<file path="src/rtl/pc_sequencer_if.sv">
// rtl/pc_sequencer_if.sv - next-PC sequencer bus bundle
//
// Purpose: groups every non-clock/reset signal of pc_sequencer.
//   slave  : the sequencer's view (control inputs in, PC write side out)
//   master : the surrounding pipeline / programCounter view
//
// Signals:
//   PCout      current PC from programCounter
//   stall      hazard stall, PC must not advance
//   br_taken   conditional branch resolved taken, target br_target
//   jmp        unconditional jump, target jmp_target
//   halt       halt instruction decoded
//   resume     leave HALT
//   exc        exception request (only honoured with PC_EXCEPTION_EN)
//   PCin       next PC to programCounter
//   PCwrite    PC write enable
//   flush      one-cycle kill of wrong-path instructions
//   halted     sequencer is in HALT
//   epc        PC saved at the last exception
interface pc_sequencer_if #(
   parameter int WIDTH = 16
);
   logic [WIDTH-1:0] PCout;
   logic             stall;
   logic             br_taken;
   logic [WIDTH-1:0] br_target;
   logic             jmp;
   logic [WIDTH-1:0] jmp_target;
   logic             halt;
   logic             resume;
   logic             exc;
   logic [WIDTH-1:0] PCin;
   logic             PCwrite;
   logic             flush;
   logic             halted;
   logic [WIDTH-1:0] epc;

   modport slave (
      input  PCout, stall, br_taken, br_target, jmp, jmp_target,
      input  halt, resume, exc,
      output PCin, PCwrite, flush, halted, epc
   );

   modport master (
      output PCout, stall, br_taken, br_target, jmp, jmp_target,
      output halt, resume, exc,
      input  PCin, PCwrite, flush, halted, epc
   );
endinterface

</file>
<file path="src/rtl/pc_sequencer.sv">
// rtl/pc_sequencer.sv - next-PC controller for the programCounter write side
//
// Purpose: each cycle selects between sequential advance, jump/branch
// redirect, hazard stall, halt and (optionally) exception vectoring.
// A redirect seen under stall is parked and replayed on the first
// unstalled cycle. Every redirect write is followed by a one-cycle flush.
//
// Ports:
//   clk   in  system clock, rising edge
//   rst   in  synchronous active-high reset
//   bus   pc_sequencer_if.slave (see rtl/pc_sequencer_if.sv)
//
// Configuration macro: PC_EXCEPTION_EN
//   defined     exc vectors to EXC_VECTOR at top priority, epc captures PCout
//   not defined exc ignored, epc tied to 0, no exception hardware built
module pc_sequencer #(
   parameter int               WIDTH        = 16,
   parameter logic [WIDTH-1:0] RESET_VECTOR = 16'h0000,
   parameter int unsigned      INC          = 2,
   parameter logic [WIDTH-1:0] EXC_VECTOR   = 16'h0040
) (
   input logic           clk,
   input logic           rst,
   pc_sequencer_if.slave bus
);

   typedef enum logic [1:0] {
      S_BOOT = 2'd0,
      S_RUN  = 2'd1,
      S_PEND = 2'd2,
      S_HALT = 2'd3
   } state_t;

   state_t           state_q, state_d;
   logic [WIDTH-1:0] pend_q, pend_d;
   logic             flush_q;
   logic             halted_q;
   logic             redirect;
   logic [WIDTH-1:0] pcin_c;
   logic             pcwrite_c;
   logic [WIDTH-1:0] pc_inc;
   logic [WIDTH-1:0] redir_tgt;
   logic             exc_act;

   // Wraps modulo 2^WIDTH; carry is intentionally dropped.
   assign pc_inc    = bus.PCout + WIDTH'(INC);
   // Jump outranks branch when both are presented together.
   assign redir_tgt = bus.jmp ? bus.jmp_target : bus.br_target;

`ifdef PC_EXCEPTION_EN
   logic [WIDTH-1:0] epc_q;

   assign exc_act = bus.exc;

   // BOOT ignores all inputs, so the exception only lands in RUN/PEND/HALT.
   always_ff @(posedge clk) begin
      if (rst) begin
         epc_q <= '0;
      end else if (exc_act && (state_q != S_BOOT)) begin
         epc_q <= bus.PCout;
      end
   end

   assign bus.epc = epc_q;
`else
   logic unused_exc;

   assign unused_exc = bus.exc;
   assign exc_act    = 1'b0;
   assign bus.epc    = '0;
`endif

   // Next-state and PC write side
   always_comb begin
      state_d   = state_q;
      pend_d    = pend_q;
      pcin_c    = pc_inc;
      pcwrite_c = 1'b0;
      redirect  = 1'b0;

      if (rst) begin
         // Reset itself loads the vector; BOOT repeats it once more.
         pcin_c    = RESET_VECTOR;
         pcwrite_c = 1'b1;
         pend_d    = '0;
         state_d   = S_BOOT;
      end else begin
         unique case (state_q)
            S_BOOT: begin
               pcin_c    = RESET_VECTOR;
               pcwrite_c = 1'b1;
               state_d   = S_RUN;
            end

            S_RUN: begin
               if (exc_act) begin
                  pcin_c    = EXC_VECTOR;
                  pcwrite_c = 1'b1;
                  redirect  = 1'b1;
               end else if (bus.jmp || bus.br_taken) begin
                  if (bus.stall) begin
                     pend_d  = redir_tgt;
                     state_d = S_PEND;
                  end else begin
                     pcin_c    = redir_tgt;
                     pcwrite_c = 1'b1;
                     redirect  = 1'b1;
                  end
               end else if (bus.halt) begin
                  state_d = S_HALT;
               end else if (!bus.stall) begin
                  pcin_c    = pc_inc;
                  pcwrite_c = 1'b1;
               end
            end

            S_PEND: begin
               // Further jmp/br are ignored here: the parked redirect is older.
               if (exc_act) begin
                  pcin_c    = EXC_VECTOR;
                  pcwrite_c = 1'b1;
                  redirect  = 1'b1;
                  pend_d    = '0;
                  state_d   = S_RUN;
               end else if (!bus.stall) begin
                  pcin_c    = pend_q;
                  pcwrite_c = 1'b1;
                  redirect  = 1'b1;
                  pend_d    = '0;
                  state_d   = S_RUN;
               end
            end

            S_HALT: begin
               if (exc_act) begin
                  pcin_c    = EXC_VECTOR;
                  pcwrite_c = 1'b1;
                  redirect  = 1'b1;
                  state_d   = S_RUN;
               end else if (bus.resume) begin
                  pcin_c    = pc_inc;
                  pcwrite_c = 1'b1;
                  state_d   = S_RUN;
               end
            end

            default: begin
               state_d = S_BOOT;
            end
         endcase
      end
   end

   // State, pending target, flush and halted registers
   always_ff @(posedge clk) begin
      if (rst) begin
         state_q  <= S_BOOT;
         pend_q   <= '0;
         flush_q  <= 1'b0;
         halted_q <= 1'b0;
      end else begin
         state_q  <= state_d;
         pend_q   <= pend_d;
         flush_q  <= redirect;
         halted_q <= (state_d == S_HALT);
      end
   end

   assign bus.PCin    = pcin_c;
   assign bus.PCwrite = pcwrite_c;
   assign bus.flush   = flush_q;
   assign bus.halted  = halted_q;

endmodule

</file>
<file path="src/flat_wrapper.sv">
// flat-port wrapper written by rule: the top's interface ports become plain ports
module pc_sequencer_flat 
#(
   parameter int               WIDTH        = 16,
   parameter logic [WIDTH-1:0] RESET_VECTOR = 16'h0000,
   parameter int unsigned      INC          = 2,
   parameter logic [WIDTH-1:0] EXC_VECTOR   = 16'h0040
)
  (clk, rst, bus_PCout, bus_stall, bus_br_taken, bus_br_target, bus_jmp, bus_jmp_target, bus_halt, bus_resume, bus_exc, bus_PCin, bus_PCwrite, bus_flush, bus_halted, bus_epc);
  pc_sequencer_if #(.WIDTH(WIDTH)) bus_i ();
  input logic clk;
  input logic rst;
  input wire logic [$bits(bus_i.PCout)-1:0] bus_PCout;
  input wire logic [$bits(bus_i.stall)-1:0] bus_stall;
  input wire logic [$bits(bus_i.br_taken)-1:0] bus_br_taken;
  input wire logic [$bits(bus_i.br_target)-1:0] bus_br_target;
  input wire logic [$bits(bus_i.jmp)-1:0] bus_jmp;
  input wire logic [$bits(bus_i.jmp_target)-1:0] bus_jmp_target;
  input wire logic [$bits(bus_i.halt)-1:0] bus_halt;
  input wire logic [$bits(bus_i.resume)-1:0] bus_resume;
  input wire logic [$bits(bus_i.exc)-1:0] bus_exc;
  output wire logic [$bits(bus_i.PCin)-1:0] bus_PCin;
  output wire logic [$bits(bus_i.PCwrite)-1:0] bus_PCwrite;
  output wire logic [$bits(bus_i.flush)-1:0] bus_flush;
  output wire logic [$bits(bus_i.halted)-1:0] bus_halted;
  output wire logic [$bits(bus_i.epc)-1:0] bus_epc;
  assign bus_i.PCout = bus_PCout;
  assign bus_i.stall = bus_stall;
  assign bus_i.br_taken = bus_br_taken;
  assign bus_i.br_target = bus_br_target;
  assign bus_i.jmp = bus_jmp;
  assign bus_i.jmp_target = bus_jmp_target;
  assign bus_i.halt = bus_halt;
  assign bus_i.resume = bus_resume;
  assign bus_i.exc = bus_exc;
  assign bus_PCin = bus_i.PCin;
  assign bus_PCwrite = bus_i.PCwrite;
  assign bus_flush = bus_i.flush;
  assign bus_halted = bus_i.halted;
  assign bus_epc = bus_i.epc;
  pc_sequencer #(.WIDTH(WIDTH), .RESET_VECTOR(RESET_VECTOR), .INC(INC), .EXC_VECTOR(EXC_VECTOR)) u_core (.clk(clk), .rst(rst), .bus(bus_i));
endmodule
</file>
<file path="config.mk">
export PLATFORM = ihp-sg13g2
export DESIGN_NAME = pc_sequencer_flat
export DESIGN_NICKNAME = d
export VERILOG_FILES = /design/src/rtl/pc_sequencer_if.sv /design/src/rtl/pc_sequencer.sv /design/src/flat_wrapper.sv
export SDC_FILE = /design/constraint.sdc
export NUM_CORES = 1
export LEC_CHECK = 0
export CAP_MARGIN = 20
export CORE_MARGIN = 25
export CORE_UTILIZATION = 58
export CTS_BUF_LIST = sg13g2_buf_4 sg13g2_buf_8 sg13g2_buf_16
export DETAILED_ROUTE_END_ITERATION = 6
export DONT_BUFFER_PORTS = 1
export PLACE_DENSITY = 0.85
export SYNTH_ARGS = -nofsm -noshare
export SYNTH_HDL_FRONTEND = slang
export SYNTH_SLANG_ARGS = --single-unit
</file>
<file path="constraint.sdc">
create_clock -name clk -period 1.73 [get_ports clk]
set_clock_uncertainty 0.1 [all_clocks]
set_input_delay 0.519 -clock clk [delete_from_list [all_inputs] [get_ports clk]]
set_output_delay 0.519 -clock clk [all_outputs]
set_load 0.01 [all_outputs]
</file>
## Yosys cells after proc, flatten, opt, wreduce, memory -nomap -nowiden

Index checks and enable logic that the tools add are counted.

- Reduce and logical (&&, ||, !) cells: 4
- $add $sub $neg: 1
- Multiplexer cells: 25
- Equal/unequal tests: 7

Operators with widths:

| cell | number |
|---|---|
| 16-bit two-way mux | 8 |
| 16-bit case mux with 4 select lines | 1 |
| 16-bit case mux with 2 select lines | 1 |
| 16-bit by 2-bit adder with 16-bit output, second input constant | 1 |
| 2-bit two-way mux | 6 |
| 2-bit case mux with 4 select lines | 1 |
| 2-bit == test, second input constant | 3 |
| 1-bit two-way mux | 6 |
| 2-bit != test, second input constant | 2 |
| 1-bit case mux with 4 select lines | 1 |
| 4-bit AND reduction | 1 |
| 2-bit by 1-bit == test with 1-bit output, second input constant | 1 |
| 2-bit zero test | 1 |
| 2-bit by 1-bit != test with 1-bit output, second input constant | 1 |
| 1-bit case mux with 2 select lines | 1 |
| 2-bit nonzero test | 1 |
| 1-bit logical OR | 1 |

- Word-level logic and storage cells: 41
- Input bits: 56
- Register bits after elaboration: 20
- Output and inout bits: 35

## Depth between registers and ports, before layout

Gate-level depths: netlist of run 1.

- Word-level depth: 5
- Gate-level depth with buffers: 8
- Mapped depth without buffers: 4

## Worst setup path before layout of run 1

No wires, ideal clock.

- Kind: input to output
- Start point: input bus_jmp
- End point: output bus_PCin[10]
- Buffers on the path: 2
- Stages on the path: 6
- Data required time: 1.111 ns
- Data arrival time: 1.163 ns
- Slack: -0.052 ns
- Cell sequence: buf_8 -> or2_1 -> buf_4 -> a21oi_2 -> nand2b_2 -> o21ai_1

- Word-level cells in the longest chain between the ends: 5
- Elaborated cells between the ends (all ways): 6
- Those cells by class: 5 x mux; 1 x reduce/logical

Ends and longest elaborated chain:

| item | RTL line | RTL |
|---|---|---|
| start: declaration | flat_wrapper.sv:17 | `input wire logic [$bits(bus_i.jmp)-1:0] bus_jmp;` |
| 16-bit two-way mux | pc_sequencer.sv:48 | `assign redir_tgt = bus.jmp ? bus.jmp_target : bus.br_target;` |
| 16-bit two-way mux | pc_sequencer.sv:101 | `if (bus.stall) begin` |
| 16-bit two-way mux (*) | pc_sequencer.sv:100 | `end else if (bus.jmp \|\| bus.br_taken) begin` |
| 16-bit case mux with 4 select lines (*) | pc_sequencer.sv:88 | `unique case (state_q)` |
| 16-bit two-way mux (*) | pc_sequencer.sv:81 | `if (rst) begin` |
| end: declaration | flat_wrapper.sv:22 | `output wire logic [$bits(bus_i.PCin)-1:0] bus_PCin;` |

Mark *: on every way between the ends. The rest lies on a longest branch, timed or not.

## Worst setup path after layout of run 1

- Start point: input bus_PCout[1]
- End point: output bus_PCin[7]

- Word-level cells in the longest chain between the ends: 5
- Elaborated cells between the ends (all ways): 6
- Those cells by class: 1 x add/sub; 5 x mux

Ends and longest elaborated chain:

| item | RTL line | RTL |
|---|---|---|
| start: declaration | flat_wrapper.sv:13 | `input wire logic [$bits(bus_i.PCout)-1:0] bus_PCout;` |
| 16-bit by 2-bit adder with 16-bit output (*) | pc_sequencer.sv:46 | `assign pc_inc = bus.PCout + WIDTH'(INC);` |
| 16-bit two-way mux | pc_sequencer.sv:101 |  |
| 16-bit two-way mux | pc_sequencer.sv:100 |  |
| 16-bit case mux with 4 select lines (*) | pc_sequencer.sv:88 |  |
| 16-bit two-way mux (*) | pc_sequencer.sv:81 |  |

Marked as above.

==> results of run 1 <==
[metal layers]
layer   vias to the layer above  global-route usage  wire [um]  share of wire
Metal4                        0                   0        600          0.067
Metal1                      971                   -          -              -
Metal3                       96              0.1001       3438           0.39
Metal2                      873              0.2101       4879           0.55
Metal5                        -                   0          0              0
[power breakdown]
| part | switching (mW) | total [mW] | internal, mW |
|---|---|---|---|
| clock network | 0.0983 | 0.205 | 0.106 |
| registers | 0.0101 | 0.664 | 0.654 |
| logic | 0.116 | 0.210 | 0.0946 |
| total | 0.224 | 1.08 | 0.855 |
[critical path: cells and delay by family]
kind / cells / cell delay (ns)
AO/OA/AOI/OAI: 3 / 0.26
buffers and inverters: 2 / 0.21
AND/OR/NAND/NOR: 1 / 0.22
[cell usage in the layout (no fill, tap or decap), types with 3 or more instances in the layout]
| cell type | count |
|---|---|
| a21o_1 | 6 |
| a21oi_1 | 22 |
| a21oi_2 | 8 |
| a22oi_1 | 11 |
| and3_1 | 4 |
| buf_1 | 21 |
| buf_2 | 12 |
| buf_4 | 8 |
| buf_8 | 4 |
| dfrbpq_1 | 18 |
| inv_1 | 8 |
| mux2_1 | 7 |
| mux2_2 | 10 |
| nand2_1 | 7 |
| nand2b_1 | 4 |
| nand3_1 | 42 |
| nand4_1 | 11 |
| nor2_1 | 5 |
| nor3_1 | 3 |
| nor3_2 | 4 |
| o21ai_1 | 15 |
| tiehi | 20 |
| tielo | 16 |
| xnor2_1 | 7 |
[Yosys cell counts, drive strengths merged (2+ instances only)]
| cell type | n |
|---|---|
| a21o | 6 |
| a21oi | 30 |
| a221oi | 2 |
| a22oi | 11 |
| and2 | 2 |
| and3 | 4 |
| and4 | 4 |
| buf | 35 |
| dfrbpq | 20 |
| inv | 8 |
| mux2 | 17 |
| nand2 | 8 |
| nand2b | 6 |
| nand3 | 42 |
| nand4 | 11 |
| nor2 | 7 |
| nor2b | 3 |
| nor3 | 7 |
| nor4 | 2 |
| o21ai | 15 |
| xnor2 | 7 |
| xor2 | 2 |
[registers in the layout, summed over array words and instances (netlist names)]
| signal | count |
|---|---|
| u_core.state_q | 2 |
| u_core.bus.halted | 1 |
| u_core.pend_q | 16 |
| u_core.bus.flush | 1 |
[cell families (layout without fill, tap and decap cells)]
family,Yosys count,in the layout,share of synthesized area
AND/OR/NAND/NOR,97,97,0.2699
AO/OA/AOI/OAI,64,64,0.1829
buffers and inverters,43,53,0.1311
flip-flops,20,20,0.2808
multiplexers,17,17,0.09361
XOR/XNOR,9,9,0.03745
other,2,36,0.004161
[worst paths after layout]
path,startpoint,to,cells past startpoint
setup / recovery,bus_PCout[1],bus_PCin[7],6
hold / removal,u_core.pend_q[0]$_SDFFE_PP0P_,u_core.pend_q[0]$_SDFFE_PP0P_,2
setup reg to reg,u_core.state_q[1]$_SDFF_PP0_,u_core.pend_q[15]$_SDFFE_PP0P_,7
hold reg to reg,u_core.pend_q[0]$_SDFFE_PP0P_,u_core.pend_q[0]$_SDFFE_PP0P_,2
[through the flow]
| step | instance area (um^2) | setup slack, ns | utilization | setup TNS (ns) | hold WS (ns) |
|---|---|---|---|---|---|
| 3_5_place_dp | 3656 | -0.1261 | 0.6297 | -1.102 | 0.1872 |
| 4_1_cts | 3845 | -0.08732 | 0.6622 | -0.6008 | 0.1984 |
| 2_1_floorplan | 3798 | -0.03336 | - | -0.2923 | 0.1776 |
| 5_1_grt | 3870 | -0.1480 | 0.6666 | -1.271 | 0.2093 |
| 6_report | 3870 | -0.1028 | 0.6666 | -0.5717 | 0.1956 |
| 3_3_place_gp | 3656 | -0.09938 | 0.6297 | -0.7917 | 0.1817 |
[cell type report]
| type | count | area share |
|---|---|---|
| Clock buffer | 5 | 0.01875 |
| Inverter | 8 | 0.01125 |
| Sequential cell | 20 | 0.2541 |
| Multi-Input combinational cell | 187 | 0.5452 |
| Tie cell | 36 | 0.06751 |
| Timing Repair Buffer | 40 | 0.1031 |
[what timing repair did]
item / CTS / global route
hold buffers: 0 / 0
resized for setup: 14 / 6
setup buffers: 4 / 1
endpoints found under the setup margin: 15 / 17
pin swaps: 27 / 7
==> flow_summary.json, run 1 <==
{
  "core_mm2": 0.005806,
  "drt-total-wl_mm": 8.918,
  "postSynthCellCount": 252,
  "area_growth_pct": 10.92,
  "cts_tree": "done",
  "drc": 0,
  "die_w_um": 127.6,
  "place.port_buffers": 0,
  "vias_per_cell": 6.554,
  "drv_cap": 0,
  "leakage_nw": 133.5,
  "rows": 20,
  "holdCritPathClass": "reg2reg",
  "drt_iter0_markers": 183,
  "period_needed_ns": 1.833,
  "grt_pass1_wl_mm": 13.10,
  "cp-end-kind": "output pin",
  "clk_path_buf_depth": 2,
  "tightest_slew_ns": 0.2228,
  "post-route-period-util": 1.059,
  "synth_area_leaders": "dfrbpq_1, nand3_1, a21oi_1",
  "die_h_um": 127.6,
  "crit_path_max_incr_delay_ns": 0.22,
  "clock_latency_ns": 0.18,
  "violations": "setup timing",
  "hpwl_mm": 7.375,
  "grt_use_total": 0.07417,
  "grt_max_degree": 41,
  "maxSlewViolCount": 0,
  "clock-sinks": 20,
  "crit_required_ns": 1.11,
  "final_nets": 354,
  "cts_root_buffer": "buf_4",
  "synthDominantCellAreaShare": 0.2808,
  "die-area_mm2": 0.01627,
  "pin_count": 91,
  "arrival_ns": 1.21,
  "synth_largest_area_cell": "dfrbpq_1",
  "finalPower_mw": 1.079,
  "syn_area_mm2": 0.003489,
  "path_cells": "and4_2 > buf_2 > a21oi_2 > o21ai_1 > o21ai_1 > buf_2",
  "dr_total_vias": 1940,
  "seq_area_frac_synth": 0.2808,
  "ant_nets": 0,
  "synth.distinct_cells": 35,
  "seq_area_um2": 983.4,
  "worst_slack_ns": -0.1028,
  "start_kind": "input port",
  "multiInputGateArea_mm2": 0.002110,
  "path_max_fanout": 6,
  "placed_cells": 286,
  "syn_area_per_cell_um2": 13.85,
  "taps": 0,
  "worst-r2r-setup-slack_ns": 0.42,
  "start_util": 0.6009,
  "fin_cells": 296,
  "clkTransAtPathRegs_ns": 0.04,
  "drive_gt1_frac": 0.1959,
  "setup_viol": 11,
  "antenna_cells": 0,
  "ys.flop_type": "dfrbpq_1",
  "cts_buffers": 5,
  "grt_overflow": 0,
  "hold_violations": 0,
  "grt_setup_unrepaired": "true",
  "grt_pass1_vias": 1844,
  "antenna_found_initial": 0,
  "synth_warnings": 1,
  "avgRoutedWirePerCell_um": 30.13,
  "dr.pass1.iters": 5,
  "ctsHtreeMaxLevel": 2,
  "vdd_drop_max_mv": 5.138,
  "outcome": "complete, but fails checks",
  "critPathKind": "in2out",
  "timing.fmax_mhz": 545.6,
  "place.gp.congestion": 0.5648,
  "fill_cells": 326,
  "cpMaxStageDelayCell": "and4_2",
  "ys_ff_latch": 20,
  "drv_fanout": 0,
  "power_density_mw_per_mm2": 278.8,
  "max_slew_margin": 0.9111
}
Power figures use the tool's default switching activity.
==> run 2: changes to the inputs <==
REMOVE_ABC_BUFFERS = 1   (was default)
==> flow_summary.json, run 2 (same netlist as run 1, synthesis figures left out) <==
{
  "outcome": "complete, but fails checks",
  "violations": "setup timing",
  "dr_total_vias": 1922,
  "start_util": 0.6009,
  "die_h_um": 127.6,
  "hpwl_mm": 7.198,
  "start_kind": "input port",
  "largest_register_ffs": 16,
  "holdCritPathClass": "reg2reg",
  "period_needed_ns": 1.851,
  "worst_r2r_path_depth": 5,
  "pin_count": 91,
  "cp_num_buf_inv": 1,
  "hold_violations": 0,
  "maxSlewViolCount": 0,
  "ant_nets": 0,
  "cpMaxStageDelayCell": "and4_2",
  "drt_iter0_markers": 140,
  "drv_fanout": 0,
  "path_max_fanout": 5,
  "sw_frac_of_total": 0.2208,
  "setup_viol": 9,
  "fin_cells": 298,
  "area_growth_pct": 12.48,
  "layout_commonest_cell": "nand3_1",
  "vdd_drop_max_mv": 2.746,
  "place.gp.congestion": 0.5499,
  "leakage_nw": 132.8,
  "biggestRegsByFlops": "u_core.pend_q (16), u_core.state_q (2)",
  "ctsHtreeMaxLevel": 2,
  "path_cells": "and4_2 > nand4_1 > xor2_1 > o21ai_1 > buf_2",
  "drc": 0,
  "crit_path_max_incr_delay_ns": 0.22,
  "clock_latency_ns": 0.19,
  "cp_num_cells": 5,
  "hold_buffers": 0,
  "die_w_um": 127.6,
  "placed_cells": 286,
  "crit_path_end": "bus_PCin[11]",
  "pwr-share-clk": 0.201,
  "cts_tree": "done",
  "fill_cells": 312,
  "antenna_found_initial": 0,
  "timing.fmax_mhz": 540.2,
  "clkTransAtPathRegs_ns": 0.04,
  "largest_register": "u_core.pend_q",
  "final_cell_mix": "nand3_1, buf_1, tiehi, a21oi_1, dfrbpq_1",
  "clock-sinks": 20,
  "grt_pass1_vias": 1917,
  "final_nets": 356,
  "dr.pass1.iters": 4,
  "critPathLaunch": "bus_PCout[4]",
  "max_slew_margin": 0.9161,
  "core_mm2": 0.005806,
  "critPathKind": "in2out",
  "cts_root_buffer": "buf_4",
  "die-area_mm2": 0.01627,
  "avgRoutedWirePerCell_um": 30.91,
  "clk_path_buf_depth": 2,
  "arrival_ns": 1.23,
  "p_seq_frac": 0.603,
  "crit_family": "simple AND/OR/NAND/NOR gates",
  "p_int_mw": 0.8562,
  "finalPower_mw": 1.099,
  "grt_max_degree": 41,
  "cp-end-kind": "output pin",
  "p_sw_mw": 0.2426,
  "grt_use_total": 0.07600,
  "post-route-period-util": 1.070,
  "worst-r2r-setup-slack_ns": 0.51,
  "vias_per_cell": 6.450,
  "whs_path_depth": 2,
  "drive_gt1_frac": 0.2114,
  "grt_overflow": 0,
  "worst_hold_slack_ns": 0.1948,
  "antenna_cells": 0,
  "drv_cap": 0,
  "rows": 20,
  "drt-total-wl_mm": 9.211,
  "regToRegEndpoint": "u_core.pend_q[10]$_SDFFE_PP0P_",
  "pwr-share-comb": 0.197,
  "power_density_mw_per_mm2": 280.0,
  "dpl_worst_slack_ns": -0.1366,
  "final_cell_area_mm2": 0.003925,
  "dpl_cell_area_mm2": 0.003642,
  "cts_buffers": 5,
  "crit_required_ns": 1.11,
  "worst_slack_ns": -0.1213,
  "grt_pass1_wl_mm": 13.50,
  "r2r-start": "u_core.state_q[0]$_SDFF_PP0_",
  "place.port_buffers": 0,
  "tightest_slew_ns": 0.2103,
  "grt_setup_unrepaired": "true",
  "taps": 0
}
[run 2: cell types whose count changed in the layout (fill, tap and decap cells not counted), sizes merged]
cell and change:
buf +2
[run 2: metal layers]
metal   part of all wire  wire length (um)  global-route usage
Metal4             0.043               400                   0
Metal2              0.51              4698              0.1964
Metal3              0.45              4112              0.1170
Metal5                 0                 0                   0
[run 2: how the worst min path moves through the flow]
stage                                     endpoint                      startpoint
finish               u_core.pend_q[4]$_SDFFE_PP0P_   u_core.pend_q[4]$_SDFFE_PP0P_
global route         u_core.pend_q[4]$_SDFFE_PP0P_   u_core.pend_q[4]$_SDFFE_PP0P_
CTS                  u_core.pend_q[5]$_SDFFE_PP0P_   u_core.pend_q[5]$_SDFFE_PP0P_
detailed placement  u_core.pend_q[15]$_SDFFE_PP0P_  u_core.pend_q[15]$_SDFFE_PP0P_
global placement    u_core.pend_q[15]$_SDFFE_PP0P_  u_core.pend_q[15]$_SDFFE_PP0P_
floorplan           u_core.pend_q[10]$_SDFFE_PP0P_  u_core.pend_q[10]$_SDFFE_PP0P_
[run 2: area by class of cell]
type / instances / area [um^2] / area share
Inverter: 8 / 45.36 / 0.01156
Clock buffer: 5 / 72.58 / 0.01849
Timing Repair Buffer: 42 / 424.6 / 0.1082
Tie cell: 36 / 261.3 / 0.06657
Sequential cell: 20 / 981.6 / 0.2501
Multi-Input combinational cell: 187 / 2139 / 0.5451
[run 2: per-stage QoR]
stage | TNS (ns) | util
final | -0.6032 | 0.6759
after global routing | -1.269 | 0.6759
after CTS | -0.7137 | 0.6578
after detailed placement | -1.431 | 0.6272
after global placement | -1.411 | 0.6272
after floorplan | -1.184 | -
[run 2: power by group through the flow]
stage | clock, mW | combinational [mW] | sequential [mW]
after floorplan | 0 | 0.132 | 0.668
after global placement | 0 | 0.186 | 0.669
after detailed placement | 0 | 0.190 | 0.670
after CTS | 0.226 | 0.199 | 0.663
after global routing | 0.245 | 0.236 | 0.663
final | 0.221 | 0.216 | 0.662
[run 2: worst reg2reg max path, stage by stage, from the launching register on]
cell and delay (ns):
dfrbpq_1 0.24, nor2b_2 0.24, nand3_1 0.18, buf_1 0.20
nand3_1 0.08, a21oi_1 0.07
[run 2: what timing repair did]
action,in CTS,in global routing
resized for setup,12,16
setup buffers,4,3
setup endpoints to repair,16,16
pin swaps,18,11
==> run 3: changes to the inputs <==
CTS_BUF_LIST = sg13g2_buf_8 sg13g2_buf_16   (was sg13g2_buf_4 sg13g2_buf_8 sg13g2_buf_16)
SKIP_LAST_GASP = 1   (was default)
clock period = 1.7 ns   (was 1.73 ns; I/O delays follow)
==> flow_summary.json, run 3 (same netlist as run 1, synthesis figures left out) <==
{
  "start_kind": "input port",
  "period_needed_ns": 1.850,
  "setup_viol": 16,
  "placed_cells": 286,
  "arrival_ns": 1.24,
  "cts_tree": "done",
  "cts_buffers": 5,
  "p_sw_mw": 0.2542,
  "dr_total_vias": 1950,
  "worst-r2r-setup-slack_ns": 0.45,
  "hold_violations": 0,
  "power_density_mw_per_mm2": 311.8,
  "p_seq_frac": 0.548,
  "maxSlewViolCount": 0,
  "max_slew_margin": 0.9151,
  "dpl_cell_area_mm2": 0.003642,
  "vias_per_cell": 6.522,
  "place.port_buffers": 0,
  "area_growth_pct": 13.42,
  "place.gp.congestion": 0.5513,
  "drive_gt1_frac": 0.1873,
  "holdCritPathClass": "reg2reg",
  "fin_cells": 299,
  "sw_frac_of_total": 0.2060,
  "drt_iter0_markers": 149,
  "antenna_cells": 0,
  "cts_root_buffer": "buf_8",
  "layout_commonest_cell": "nand3_1",
  "crit_required_ns": 1.09,
  "dr.pass1.iters": 4,
  "p_int_mw": 0.9795,
  "cp-end-kind": "output pin",
  "worst_slack_ns": -0.1504,
  "multiInputGateArea_mm2": 0.002117,
  "ant_nets": 0,
  "tightest_slew_ns": 0.2129,
  "vdd_drop_max_mv": 2.183,
  "largest_register": "u_core.pend_q",
  "grt_use_total": 0.07524,
  "hpwl_mm": 7.152,
  "grt_overflow": 0,
  "violations": "setup timing",
  "drv_fanout": 0,
  "outcome": "complete, but fails checks",
  "grt_setup_unrepaired": "true",
  "seq_area_um2": 979.8,
  "final_cell_area_mm2": 0.003957,
  "avgRoutedWirePerCell_um": 30.85,
  "rows": 20,
  "grt_pass1_wl_mm": 13.27,
  "post-route-period-util": 1.088,
  "antenna_found_initial": 0,
  "pin_count": 91,
  "taps": 0,
  "path_max_fanout": 6,
  "critPathKind": "in2out",
  "die-area_mm2": 0.01627,
  "clk_path_buf_depth": 2,
  "clock_latency_ns": 0.14,
  "drt-total-wl_mm": 9.225,
  "grt_max_degree": 41,
  "core_mm2": 0.005806,
  "ctsHtreeMaxLevel": 2,
  "drv_cap": 0,
  "pwr-share-comb": 0.175,
  "timing.fmax_mhz": 540.4,
  "leakage_nw": 136.6,
  "clkTransAtPathRegs_ns": 0.03,
  "clock-sinks": 20,
  "fill_cells": 289,
  "grt_pass1_vias": 1865,
  "pwr-share-clk": 0.277,
  "die_h_um": 127.6,
  "largest_register_ffs": 16,
  "biggestRegsByFlops": "u_core.pend_q (16), u_core.state_q (2)",
  "final_cell_mix": "nand3_1, a21oi_1, buf_1, dfrbpq_1, tiehi",
  "final_nets": 357,
  "drc": 0,
  "die_w_um": 127.6,
  "start_util": 0.6009,
  "dpl_worst_slack_ns": -0.1383
}
==> run 3: area by class of cell <==
type	instances	area share
Clock buffer	5	0.02980
Tie cell	36	0.06602
Sequential cell	20	0.2476
Multi-Input combinational cell	187	0.5351
Timing Repair Buffer	43	0.1105
Inverter	8	0.01100
==> run 3: timing repair <==
item / 4_1_cts / 5_1_grt
hold buffers: 0 / 0
pin swaps: 23 / 14
endpoints found under the setup margin: 16 / 17
gates resized for setup: 12 / 11
setup buffers: 6 / 2
==> run 3: through the flow <==
stage	power [mW]	setup TNS (ns)	hold slack, ns	util
after floorplan	0.8145	-1.352	0.1708	-
after global placement	0.8702	-1.567	0.1827	0.6272
after detailed placement	0.8747	-1.689	0.1870	0.6272
after CTS	1.228	-0.8463	0.1940	0.6703
after global routing	1.282	-2.060	0.2108	0.6816
final	1.234	-1.328	0.1930	0.6816
==> run 3: final timing paths <==
check,end,cells past startpoint,startpoint
setup / recovery,bus_PCin[9],6,bus_PCout[4]
hold / removal,u_core.pend_q[11]$_SDFFE_PP0P_,2,u_core.pend_q[11]$_SDFFE_PP0P_
hold reg to reg,u_core.pend_q[11]$_SDFFE_PP0P_,2,u_core.pend_q[11]$_SDFFE_PP0P_
setup reg to reg,u_core.pend_q[1]$_SDFFE_PP0P_,6,u_core.state_q[1]$_SDFF_PP0_
==> run 3: per-layer routing <==
layer / global-route usage / up-vias / wire length (um)
Metal1: - / 978 / -
Metal2: 0.1973 / 874 / 4623
Metal3: 0.1136 / 96 / 4074
Metal4: 0 / 2 / 520
Metal5: 0 / - / 7
==> run 3: worst max-delay path, stage by stage <==
cell     delay (ns)
and4_2         0.20
buf_1          0.10
buf_8          0.09
a21oi_1        0.07
o21ai_1        0.13
o21ai_1        0.14
==> run 3: power groups by stage <==
| stage | Sequential [mW] | Combinational [mW] | Clock (mW) |
|---|---|---|---|
| after floorplan | 0.680 | 0.134 | 0 |
| after global placement | 0.681 | 0.189 | 0 |
| after detailed placement | 0.681 | 0.193 | 0 |
| after CTS | 0.676 | 0.205 | 0.347 |
| after global routing | 0.678 | 0.234 | 0.370 |
| final | 0.676 | 0.216 | 0.342 |
